===== config.mk =====
export PLATFORM = asap7
export DESIGN_NAME = cl_crc_framer
export DESIGN_NICKNAME = d
export VERILOG_FILES = /design/src/rtl/cl_crc_framer.sv
export SDC_FILE = /design/constraint.sdc
export NUM_CORES = 1
export LEC_CHECK = 0
export ABC_CLOCK_PERIOD_IN_PS = 950
export BUFFER_PORTS_ARGS = -buffer_cell BUFx4_ASAP7_75t_R
export CORE_ASPECT_RATIO = 0.9
export CORE_MARGIN = 1.5
export CORE_UTILIZATION = 35
export CORNER = TC
export DETAILED_ROUTE_END_ITERATION = 16
export GPL_ROUTABILITY_DRIVEN = 0
export SYNTH_ARGS = -nofsm -noshare
export SYNTH_HDL_FRONTEND = slang
export SYNTH_SLANG_ARGS = --single-unit

===== constraint.sdc =====
# times in ps, capacitances in fF
create_clock -name clk -period 950 [get_ports clk]
set_input_delay 95 -clock clk [delete_from_list [all_inputs] [get_ports clk]]
set_output_delay 95 -clock clk [all_outputs]
set_load 1 [all_outputs]

===== src/rtl/cl_crc_framer.sv =====
// Streaming byte-wide CRC framer: passes payload through a single output register
// and appends a 4-byte FCS after the last payload byte of every frame.
module cl_crc_framer #(
    parameter logic [31:0] POLY    = 32'h04C11DB7,
    parameter logic [31:0] INIT    = 32'hFFFFFFFF,
    parameter logic [31:0] XOR_OUT = 32'hFFFFFFFF,
    parameter bit          REFLECT = 1'b1
) (
    input  logic        clk,
    input  logic        rst,
    input  logic        s_valid,
    output logic        s_ready,
    input  logic [7:0]  s_data,
    input  logic        s_last,
    output logic        m_valid,
    input  logic        m_ready,
    output logic [7:0]  m_data,
    output logic        m_last,
    output logic [15:0] frame_count
);

    // state | meaning
    // PASS  | forwarding payload bytes, accumulating the CRC
    // FCS   | emitting the four FCS bytes, input stalled
    typedef enum logic {PASS, FCS} state_t;

    function automatic logic [31:0] reflect32(input logic [31:0] v);
        logic [31:0] r;
        for (int i = 0; i < 32; i++) r[i] = v[31-i];
        return r;
    endfunction

    localparam logic [31:0] POLY_R = reflect32(POLY);

    // Full byte update unrolled into one cycle of combinational logic.
    function automatic logic [31:0] crc_next(input logic [31:0] c, input logic [7:0] d);
        logic [31:0] r;
        r = c;
        if (REFLECT) begin
            r[7:0] = r[7:0] ^ d;
            for (int i = 0; i < 8; i++) r = r[0] ? ((r >> 1) ^ POLY_R) : (r >> 1);
        end else begin
            r[31:24] = r[31:24] ^ d;
            for (int i = 0; i < 8; i++) r = r[31] ? ((r << 1) ^ POLY) : (r << 1);
        end
        return r;
    endfunction

    state_t      state;
    logic [31:0] crc;
    logic [1:0]  fcs_idx;
    logic [31:0] fcs;
    logic [7:0]  fcs_byte;
    logic        load_ok;

    assign load_ok = !m_valid || m_ready;
    assign s_ready = (state == PASS) && load_ok;
    assign fcs     = crc ^ XOR_OUT;

    always_comb begin
        fcs_byte = 8'h00;
        if (REFLECT) begin
            case (fcs_idx)
                2'd0: fcs_byte = fcs[7:0];
                2'd1: fcs_byte = fcs[15:8];
                2'd2: fcs_byte = fcs[23:16];
                2'd3: fcs_byte = fcs[31:24];
                default: fcs_byte = 8'h00;
            endcase
        end else begin
            case (fcs_idx)
                2'd0: fcs_byte = fcs[31:24];
                2'd1: fcs_byte = fcs[23:16];
                2'd2: fcs_byte = fcs[15:8];
                2'd3: fcs_byte = fcs[7:0];
                default: fcs_byte = 8'h00;
            endcase
        end
    end

    always_ff @(posedge clk or posedge rst) begin
        if (rst) begin
            state       <= PASS;
            crc         <= INIT;
            fcs_idx     <= 2'd0;
            m_valid     <= 1'b0;
            m_data      <= 8'h00;
            m_last      <= 1'b0;
            frame_count <= 16'h0000;
        end else begin
            case (state)
                PASS: begin
                    if (s_valid && s_ready) begin
                        m_data  <= s_data;
                        m_valid <= 1'b1;
                        m_last  <= 1'b0;
                        crc     <= crc_next(crc, s_data);
                        if (s_last) begin
                            state   <= FCS;
                            fcs_idx <= 2'd0;
                        end
                    end else if (load_ok) begin
                        m_valid <= 1'b0;
                    end
                end
                FCS: begin
                    if (load_ok) begin
                        m_data  <= fcs_byte;
                        m_valid <= 1'b1;
                        fcs_idx <= fcs_idx + 2'd1;
                        if (fcs_idx == 2'd3) begin
                            m_last      <= 1'b1;
                            state       <= PASS;
                            crc         <= INIT;
                            frame_count <= frame_count + 16'd1;
                        end
                    end
                end
                default: state <= PASS;
            endcase
        end
    end

endmodule

# Word level (Yosys, flattened, before mapping)
# Cells that the tools add are included.
# Widths: inputs -> output; s select.
# totals
reg_bits,61
latchBits,0
ram_bits,0
mem_bits_ro,0
inputBits,13
out_inout_bits,27
wordCells,71
mem_count,0
# op_classes
add_sub_neg,2
n_mul,0
div,0
magnitude_cmp,0
eq_ne,8
shift,0
n_mux,33
bitwise_logic,11
n_reduce_logical,10
# ops
operator,n
$mux 32,11
$not 13->14,8
$pmux 32 s2,1
$not 32->32,1
$pmux 8 s4,1
$add 16x1->16 const B,1
$mux 8,2
$pmux 8 s2,1
$mux 1,10
$reduce_and 3->1,3
$xor 8x8->8,1
$mux 2,3
$ne 2x1->1 const B,3
$pmux 1 s2,3
$eq 2x2->1 const B,2
$pmux 2 s2,1
$reduce_and 2->1,2
$ne 3x2->1 const B,1
$add 2x1->2 const B,1
$eq 2x1->1 const B,1
$logic_and 1x1->1,2
$logic_not 2->1,1
$ne 2x2->1 const B,1
$logic_not 1->1,1
2 further kinds,2

# Longest topological paths before layout
# Gate-level depths: netlist of the first run.
# logic_depth
ltp_word,19
mapped_depth,8
depth_no_buf,6

# Worst setup path after synthesis of the first run
# OpenSTA, ideal clock, no wires.
# synth_path
path_kind,input to register
start,in m_ready
end,reg frame_count[15]
setup_ps,24.6
arrival_ps,347.7
slack_ps,577.7
stages,8
path_buffers,2
cell_sequence,NOR2x2 > OR4x1 > BUFx3 > OR5x1 > BUFx3 > OR4x1 > OR4x1 > XNOR2x1
# synth_via
elab_chain_len,2
# synth_lines
item,line,text
start: declaration,16,"input logic m_ready,"
$logic_or 1x1->1,56,assign load_ok = !m_valid || m_ready;
$reduce_and 3->1 (no source line),-,
end signal: assignment,115,frame_count <= frame_count + 16'd1;
end: declaration,19,output logic [15:0] frame_count
# Every way passes these cells.
# A chain may end at the register's enable or synchronous reset.

# Worst setup path in the final report of the first run
# layout_path
start,reg state
end,reg crc[20]
# layout_via
elab_chain_len,5
# layout_lines
item,line,text
start: declaration,49,state_t state;
start signal: assignment,83,state <= PASS;
start signal: assignment,99,state <= FCS;
start signal: assignment,113,state <= PASS;
$not 1->1,-,
$logic_and 1x1->1,57,assign s_ready = (state == PASS) && load_ok;
$logic_and 1x1->1,93,if (s_valid && s_ready) begin
$ne 2x1->1 (no source line),-,
$reduce_and 3->1 (no source line),-,
end signal: assignment,97,"crc <= crc_next(crc, s_data);"
end: declaration,50,logic [31:0] crc;
# Parallel ways exist; a longest one is shown, timed or not.

==> results.ini, run 1 <==
[clock_network]
clock_sinks=61
hold_buffers=0
clk_latency_ps=63
root_buffer=BUFx4
cts_setup_buffers=0
clockBufferDepth=2
htreeDepth=3
ctsResizeCount=0
cts_tree=built
cts_buffers=9
clkTransAtPathRegs_ps=21

[power_and_ir_drop]
internal_power_uw=398
clkPwrFrac_pct=9.8
cellLeakagePower_uw=0.0438
power_frac_seq_pct=25.1
swShare_pct=37.0
power_density_nw_per_um2=9550
p_sw_uw=234
p_comb_share_pct=65.1
p_total_uw=632
ir_worst_vdd_uv=2130

[setup_path]
path_delay_family=simple AND/OR/NAND/NOR gates
crit_end=crc[20]$_DFFE_PP1P_
path_depth=6
r2r-start=state$_DFF_PP0_
reg2reg_depth=6
critPathArrivalTime_ps=510
critical_path.startpoint=state$_DFF_PP0_
startpoint_type=flip-flop
path_cells=OA21x2, AND2x2, INVx1, AND2x2, AO221x1, AOI21x1
r2r_setup_slack_ps=483
critPathBufInv=1
cp_common_cell=AND2x2
cp_slowest_stage_delay_ps=112
crit_slowest_cell=DFFASRHQNx1
cp-end-kind=flip-flop
cp_max_fo=39
worst-setup-path-type=reg -> reg
rr_endpoint=crc[20]$_DFFE_PP1P_
required_ps=992

[synth]
synthArstFlopShare_pct=100
synth_commonest_cells=XNOR2x2, DFFASRHQNx1, INVx1
avgSynthCellArea_um2=0.156
synth_cells=361
yosys-top-cells-area=DFFASRHQNx1, XNOR2x2, AOI22x1, AO21x1, XOR2x2
yosysMostFrequentCell=XNOR2x2
yosys_register_bits=61
synth_top_cell_by_area=DFFASRHQNx1
synth_top_area_share_pct=41.0
ys_seq_area_share_pct=41.0
synth_cell_types=28
synth-warning-count=1
synth_area_um2=56.5
synthFlopType=DFFASRHQNx1

[sta]
finalSetupViolations=0
worst_slack_ps=483
slew-limit-headroom_pct=25.0
fin_worst_skew_ps=4.00
holdWs_ps=56.7
slew_violations=0
worst_slew_pin_slew_ps=240
min_period_ps=467
tns_ps=0
timing.fmax_ghz=2.14
hold_viol=0
rsz0062_at_grt=no
period_share_pct=49.2

[final_layout]
drive_gt1_share_pct=39.5
nets=466
design_area_um2=66.2
area_growth_pct=17.2
diodes=0

[detailed_routing]
drt-total-wl_mm=1.07
drc_errors=0
drt_iter0_markers=83
vias=3560
drt-vias-per-instance=6.52
wl_per_cell_um=1.95
drt_pre_antenna_iters=3
ant_nets=0

[job]
cap_viol_max_count=0

[floorplan]
core_area_um2=158
ios=40
initial_core_util_pct=35.6
die-height_um=15.0
die_area_um2=247
rows=44
fp.dieW_um=16.4

[global_route]
grt_pass1_vias=3320
grt_usage_pct=5.49
grt_pass1_wl_mm=1.72
grt_overflow=0
grt_max_degree=62

[place]
io_buffer_count=39
dp_hpwl_um=749
place_ws_ps=478
placed_area_um2=64.3

[run_status]
status=finished clean

[hold_path]
hp-class=reg -> reg

[how the worst min path moves through the flow]
stage	slack [ps]	end	cells past startpoint	startpoint
6_report	57	crc[15]$_DFFE_PP1P_	1	crc[15]$_DFFE_PP1P_
5_1_grt	58	m_last$_DFFE_PP0P_	1	m_last$_DFFE_PP0P_
4_1_cts	57	m_last$_DFFE_PP0P_	1	m_last$_DFFE_PP0P_
3_5_place_dp	58	m_last$_DFFE_PP0P_	1	m_last$_DFFE_PP0P_
3_3_place_gp	57	crc[15]$_DFFE_PP1P_	1	crc[15]$_DFFE_PP1P_
2_1_floorplan	55	m_last$_DFFE_PP0P_	1	m_last$_DFFE_PP0P_
[final cells by class]
| class | count | area (µm²) |
|---|---|---|
| clock inverter | 2 | 0.160 |
| fill | 770 | 92.2 |
| timing repair buffer | 40 | 4.07 |
| clock buffer | 14 | 1.72 |
| tap | 88 | 2.57 |
| multi-input combinational | 244 | 30.3 |
| inverter | 36 | 1.59 |
| tie | 61 | 2.67 |
| sequential | 61 | 23.1 |
[kinds of logic after synthesis]
group	Yosys count	synth area share, %
flip-flops	61	41.0
buffers and inverters	55	5.29
AND/OR/NAND/NOR	71	11.6
AO/OA/AOI/OAI	88	17.9
other	1	0.0775
XOR/XNOR	85	24.2
[metal layers]
metal	wire, µm	up-vias	global-route usage, %
M7	0	-	0
M6	0	0	0
M5	41	0	1.85
M4	85	43	2.16
M3	493	182	9.95
M2	446	2014	13.0
M1	-	1321	-
[stage by stage]
stage | utilization [%] | std cells
floorplan | - | 421
global placement | 40.6 | 530
detailed placement | 40.6 | 530
CTS | 41.8 | 546
global route | 41.8 | 546
finish | 41.8 | 546
[worst reg2reg max path: cells and delay by family, from the launching register on]
kind,cells,stage delay (ps)
buffers and inverters,1,27
and+or+nand+nor,2,191
AOI/OAI and AO/OA,3,117
DFF,1,112
[power groups by stage]
stage,logic [µW],registers (µW),clock network [µW]
finish,412,158,61.9
global route,429,162,65.4
CTS,413,159,62.6
detailed placement,412,161,0
global placement,410,160,0
floorplan,378,147,0
[sequential cells by signal, summed over array words and instances, names as in the netlist]
signal	cells
crc	32
frame_count	16
m_data	8
fcs_idx	2
m_last	1
m_valid	1
state	1
[cell usage in the layout, fill, tap and decap left out]
| cell type | Yosys | layout |
|---|---|---|
| XNOR2x2 | 68 | 68 |
| DFFASRHQNx1 | 61 | 61 |
| TIEHIx1 | 1 | 61 |
| BUFx4 | 0 | 48 |
| INVx1 | 36 | 35 |
| AO21x1 | 34 | 34 |
| AOI22x1 | 27 | 27 |
| AND2x2 | 20 | 20 |
| XOR2x2 | 15 | 15 |
| OR3x1 | 12 | 12 |
| NOR2x1 | 11 | 11 |
| OR2x2 | 9 | 9 |
| OA211x2 | 8 | 8 |
| OAI21x1 | 7 | 7 |
| OR4x1 | 6 | 6 |
| AOI21x1 | 6 | 6 |
| AND3x1 | 5 | 5 |
| OA21x2 | 3 | 3 |
| BUFx8 | 0 | 3 |
| AND4x1 | 2 | 2 |
| AND5x1 | 2 | 2 |
| AO221x1 | 2 | 2 |
| XNOR2x1 | 2 | 2 |
| NOR2x2 | 1 | 1 |
| OR5x1 | 1 | 1 |
| NOR3x1 | 1 | 1 |
| OAI22x1 | 1 | 1 |
| NAND2x1 | 1 | 1 |
| INVx2 | 0 | 1 |
| BUFx10 | 0 | 1 |
| INVx3 | 0 | 1 |
| INVx4 | 0 | 1 |
| BUFx2 | 17 | 1 |
| BUFx3 | 2 | 1 |
(Power assumes the default switching activity.)
==> inputs of run 2 (changes only) <==
- ABC_CLOCK_PERIOD_IN_PS: 950 -> 485
- clock period: 950 -> 485 ps (I/O delays scaled with it)
==> run 2 against run 1 <==
Via count rose by 2.1%. Setup slack got worse by 370 ps. Non-clock buffer count rose by 5. Utilization rose by 0.17 points. Largest power group unchanged. Final area rose by 0.42%. Wire length rose by 3.6%. Die area did not move.
==> results.ini, run 2 (synthesis gave the netlist of run 1 again) <==
[run_status]
status=finished clean  ; unchanged

[sta]
tns_ps=0  ; unchanged
timing.fmax_ghz=2.66  ; was 2.14 GHz
rsz0062_at_grt=no  ; unchanged
slew_violations=0  ; unchanged
fin_worst_skew_ps=3.33  ; was 4.00 ps
min_period_ps=375  ; was 467 ps
finalSetupViolations=0  ; unchanged
slew-limit-headroom_pct=28.4  ; was 25.0%
hold_viol=0  ; unchanged
period_share_pct=77.4  ; was 49.2%
worst_slew_pin_slew_ps=229  ; was 240 ps
holdWs_ps=23.0  ; was 56.7 ps

[floorplan]
core_area_um2=158  ; unchanged
ios=40  ; unchanged
initial_core_util_pct=35.6  ; unchanged
die-height_um=15.0  ; unchanged
rows=44  ; unchanged
die_area_um2=247  ; unchanged
fp.dieW_um=16.4  ; unchanged

[final_layout]
nets=471  ; was 466
final_common_cell=XNOR2x2  ; unchanged
final_cells=550  ; was 546
reg_top3=crc x32, frame_count x16, m_data x8  ; unchanged
largest_reg_flops=32  ; unchanged
area.sequential_um2=23.1  ; unchanged
diodes=0  ; unchanged
layout_common_cells=XNOR2x2, DFFASRHQNx1, TIEHIx1, BUFx4, INVx1  ; unchanged
top_register=crc  ; unchanged
drive_gt1_share_pct=40.0  ; was 39.5%
multi_input_area_um2=30.3  ; unchanged
fillers=781  ; was 770
area_growth_pct=17.7  ; was 17.2%

[clock_network]
cts_buffers=9  ; unchanged
clockBufferDepth=2  ; unchanged
htreeDepth=3  ; unchanged
clk_latency_ps=62  ; was 63 ps
hold_buffers=0  ; unchanged
cts_setup_buffers=0  ; unchanged
ctsResizeCount=0  ; unchanged
clkTransAtPathRegs_ps=20  ; was 21 ps
root_buffer=BUFx4  ; unchanged
cts_tree=built  ; unchanged
clock_sinks=61  ; unchanged

[power_and_ir_drop]
swShare_pct=37.0  ; about the same
ir_worst_vdd_uv=4330  ; was 2130 µV
p_comb_share_pct=67.1  ; was 65.1%
power_frac_seq_pct=23.7  ; was 25.1%
internal_power_uw=781  ; was 398 µW
clkPwrFrac_pct=9.3  ; was 9.8%
power_density_nw_per_um2=18600  ; was 9550 nW/µm²
p_sw_uw=458  ; was 234 µW
cellLeakagePower_uw=0.0442  ; was 0.0438 µW

[detailed_routing]
drt-total-wl_mm=1.11  ; was 1.07 mm
drt-vias-per-instance=6.61  ; was 6.52
vias=3636  ; was 3560
wl_per_cell_um=2.01  ; was 1.95 µm
drt_iter0_markers=107  ; was 83
ant_nets=0  ; unchanged
drt_pre_antenna_iters=3  ; unchanged
drc_errors=0  ; unchanged

[global_route]
grt_pass1_vias=3244  ; was 3320
grt.busiest_layer=M2  ; unchanged
m4_usage_pct=1.51  ; was 2.16%
grt_pass1_wl_mm=1.76  ; was 1.72 mm
use_m2_pct=13.3  ; was 13.0%
grt_overflow=0  ; unchanged
grt_use_m3_pct=10.6  ; was 9.95%
grt_max_degree=38  ; was 62
grt_usage_pct=5.62  ; was 5.49%

[place]
io_buffer_count=39  ; unchanged
dp_hpwl_um=789  ; was 749 µm
placed_cells=535  ; was 530

[hold_path]
hp-class=in -> reg  ; was reg -> reg

[setup_path]
cp_max_fo=7  ; was 39
required_ps=528  ; was 992 ps
critPathArrivalTime_ps=419  ; was 510 ps
cp-end-kind=flip-flop  ; unchanged
startpoint_type=flip-flop  ; unchanged
worst-setup-path-type=reg -> reg  ; unchanged

[job]
cap_viol_max_count=0  ; unchanged

==> run 2: changes by cell type in the layout (fill, tap and decap cells not counted) <==
cell / before / now
INVx4: 1 / 0
BUFx8: 3 / 1
BUFx2: 1 / 3
INVx3: 1 / 0
BUFx3: 1 / 6
BUFx10: 1 / 2
==> run 2: layer usage <==
layer | vias up | wire, µm
M1 | 1330 | -
M2 | 2123 | 458
M3 | 143 | 541
M4 | 40 | 65
M5 | 0 | 39
M6 | 0 | 0
M7 | - | 0
==> run 2: area by class of cell <==
cell class                 count  share of cell area (%)
tap                           88                    3.86
tie                           61                    4.01
clock buffer                  15                    2.59
timing repair buffer          45                    6.78
inverter                      36                    2.39
sequential                    61                    34.8
multi-input combinational    244                    45.6
==> run 2: power groups by stage <==
stage                     clock network [µW]  logic (µW)  registers (µW)
after global routing                     122         864             299
after floorplan                            0         740             288
final                                    115         831             293
after detailed placement                   0         830             298
after global placement                     0         825             296
after CTS                                117         832             294
==> run 2: critical path: stages (launching register included) <==
cell,delay (ps)
DFFASRHQNx1,75
NOR2x2,23
OR4x1,62
OR5x1,77
OR4x1,57
OR4x1,46
XNOR2x1,14
==> run 2: worst paths after layout <==
kind	startpoint	to	slack [ps]	cells after the start
max	m_valid$_DFFE_PP0P_	frame_count[15]$_DFFE_PP0P_	110	6
min	s_last	fcs_idx[1]$_DFFE_PP0P_	23	3
max reg2reg	m_valid$_DFFE_PP0P_	frame_count[15]$_DFFE_PP0P_	110	6
min reg2reg	m_last$_DFFE_PP0P_	m_last$_DFFE_PP0P_	56	1
max in group asynchronous	rst	frame_count[9]$_DFFE_PP0P_	310	3
min in group asynchronous	rst	fcs_idx[1]$_DFFE_PP0P_	40	2
==> run 2: through the flow <==
step	utilization, %	total power (µW)	worst slack (ps)	area [µm²]
floorplan	-	1030	127	59.1
global placement	40.9	1120	113	64.8
detailed placement	40.9	1130	110	64.8
CTS	42.0	1240	111	66.5
global route	42.0	1280	102	66.5
finish	42.0	1240	110	66.5
==> inputs of run 3 (changes only) <==
- ABC_CLOCK_PERIOD_IN_PS: 485 -> 390
- clock period: 485 -> 390 ps (I/O delays scaled with it)
==> run 3 against run 2 <==
First-iteration DRC count down 44%. Final area is 1.1% higher. Register-to-register slack got worse by 51 ps. Flip-flop and latch count unchanged. Global-route usage is 0.092 points higher. Clock power grew 29%. Highest routed layer unchanged. Via count fell by 1.1%. Sequential power is 25% higher. Setup slack worse by 51 ps. Die area unchanged. Clock skew grew 0.076 ps.
==> results.ini, run 3 (synthesis gave the netlist of run 1 again) <==
[run_status]
status=finished clean  ; unchanged

[setup_path]
critPathBufInv=1  ; was 0
crit_end=frame_count[6]$_DFFE_PP0P_  ; was frame_count[15]$_DFFE_PP0P_
cp_slowest_stage_delay_ps=75  ; was 77 ps
startpoint_type=flip-flop  ; unchanged
r2r-start=m_valid$_DFFE_PP0P_  ; unchanged
path_depth=7  ; was 6
critical_path.startpoint=m_valid$_DFFE_PP0P_  ; unchanged
required_ps=438  ; was 528 ps
worst-setup-path-type=reg -> reg  ; unchanged
rr_endpoint=frame_count[6]$_DFFE_PP0P_  ; was frame_count[15]$_DFFE_PP0P_
cp-end-kind=flip-flop  ; unchanged
cp_common_cell=OR3x1  ; was OR4x1
reg2reg_depth=7  ; was 6
crit_slowest_cell=DFFASRHQNx1  ; was OR5x1
r2r_setup_slack_ps=59  ; was 110 ps
cp_max_fo=6  ; was 7
path_cells=NOR2x2, OR4x1, BUFx3, OR3x1, OR3x1, OR3x1, XNOR2x2  ; was NOR2x2, OR4x1, OR5x1, OR4x1, OR4x1, XNOR2x1
path_delay_family=simple AND/OR/NAND/NOR gates  ; unchanged
critPathArrivalTime_ps=380  ; was 419 ps

[final_layout]
area_growth_pct=19.0  ; was 17.7%
top_register=crc  ; unchanged
diodes=0  ; unchanged
reg_top3=crc x32, frame_count x16, m_data x8  ; unchanged
fillers=747  ; was 781
nets=478  ; was 471
layout_common_cells=XNOR2x2, DFFASRHQNx1, TIEHIx1, BUFx4, INVx1  ; unchanged
drive_gt1_share_pct=41.1  ; was 40.0%
final_common_cell=XNOR2x2  ; unchanged
design_area_um2=67.2  ; was 66.5 µm²
largest_reg_flops=32  ; unchanged
post-route-util_pct=42.4  ; was 42.0%

[sta]
rsz0062_at_grt=no  ; unchanged
finalSetupViolations=0  ; unchanged
hold_viol=0  ; unchanged
fin_worst_skew_ps=3.41  ; was 3.33 ps
slew-limit-headroom_pct=59.7  ; was 28.4%
min_period_ps=331  ; was 375 ps
worst_slew_pin_slew_ps=129  ; was 229 ps
tns_ps=0  ; unchanged
slew_violations=0  ; unchanged
holdWs_ps=9.72  ; was 23.0 ps
period_share_pct=85.0  ; was 77.4%
timing.fmax_ghz=3.02  ; was 2.66 GHz

[power_and_ir_drop]
p_total_uw=1560  ; was 1240 µW
cellLeakagePower_uw=0.0454  ; was 0.0442 µW
ir_worst_vdd_uv=6060  ; was 4330 µV
power_density_nw_per_um2=23200  ; was 18600 nW/µm²

[floorplan]
rows=44  ; unchanged
core_area_um2=158  ; unchanged
ios=40  ; unchanged
fp.dieW_um=16.4  ; unchanged
die-height_um=15.0  ; unchanged
initial_core_util_pct=35.6  ; unchanged
die_area_um2=247  ; unchanged

[global_route]
grt_pass1_vias=3330  ; was 3244
grt_usage_pct=5.71  ; was 5.62%
grt_max_degree=29  ; was 38
grt_overflow=0  ; unchanged
grt_pass1_wl_mm=1.77  ; was 1.76 mm

[detailed_routing]
drt_iter0_markers=60  ; was 107
drt-vias-per-instance=6.45  ; was 6.61
drc_errors=0  ; unchanged
ant_nets=0  ; unchanged
vias=3597  ; was 3636
drt-total-wl_mm=1.11  ; about the same
drt_pre_antenna_iters=3  ; unchanged
wl_per_cell_um=1.98  ; was 2.01 µm

[place]
placed_area_um2=65.4  ; was 64.8 µm²
dp_hpwl_um=821  ; was 789 µm
io_buffer_count=39  ; unchanged

[clock_network]
ctsResizeCount=0  ; unchanged
cts_tree=built  ; unchanged
clkTransAtPathRegs_ps=22  ; was 20 ps
clk_latency_ps=63  ; was 62 ps
clock_sinks=61  ; unchanged
hold_buffers=0  ; unchanged
cts_setup_buffers=0  ; unchanged
htreeDepth=3  ; unchanged
cts_buffers=9  ; unchanged
clockBufferDepth=2  ; unchanged
root_buffer=BUFx4  ; unchanged

[job]
cap_viol_max_count=0  ; unchanged

[hold_path]
hp-class=in -> async  ; was in -> reg

-- run 3: cell types whose count changed in the layout (fill, tap and decap cells not counted), sizes merged --
| cell | delta |
|---|---|
| BUF | +4 |
| INV | +4 |
-- run 3: cell type report --
cell class	count	area [µm²]	area share, %
Inverter	36	1.59	2.36
Sequential cell	61	23.1	34.4
Timing Repair Buffer	52	5.12	7.61
Tap cell	88	2.57	3.82
Clock buffer	12	1.50	2.23
Clock inverter	4	0.335	0.499
Multi-Input combinational cell	244	30.3	45.1
Tie cell	61	2.67	3.97
-- run 3: where the power goes --
group / switching, µW / total [µW] / internal, µW / leakage (µW)
sequential: 77.2 / 366 / 288 / 0.0114
combinational: 433 / 1040 / 610 / 0.0317
clock: 72.3 / 148 / 76.0 / 0.00231
-- run 3: how the worst min path moves through the flow --
stage	start	end	slack (ps)	depth (start not counted)
floorplan	s_valid	m_valid$_DFFE_PP0P_	54	1
global placement	m_last$_DFFE_PP0P_	m_last$_DFFE_PP0P_	57	1
detailed placement	crc[15]$_DFFE_PP1P_	crc[15]$_DFFE_PP1P_	57	1
CTS	rst	frame_count[9]$_DFFE_PP0P_	8	2
global route	s_last	fcs_idx[1]$_DFFE_PP0P_	7	3
finish	rst	frame_count[7]$_DFFE_PP0P_	10	2
-- run 3: metal layers --
metal  up-vias  wire [µm]  GRT usage, %
M3         175        522          10.7
M6           0          0             0
M4          38         69          1.47
M7           -          0             0
M2        2038        473          13.5
M5           0         41          2.26
M1        1346          -             -
-- run 3: worst reg2reg max path: cells and delay by family (launching register included) --
family	cells	stage delay (ps)
buffers and inverters	1	26
and+or+nand+nor	5	185
xor gates and xnor gates	1	30
DFF	1	75
-- run 3: through the flow --
step | setup slack [ps] | instances
after global placement | 65.2 | 542
final | 58.6 | 558
after detailed placement | 60.8 | 542
after CTS | 59.3 | 558
after global routing | 50.9 | 558
after floorplan | 32.2 | 421
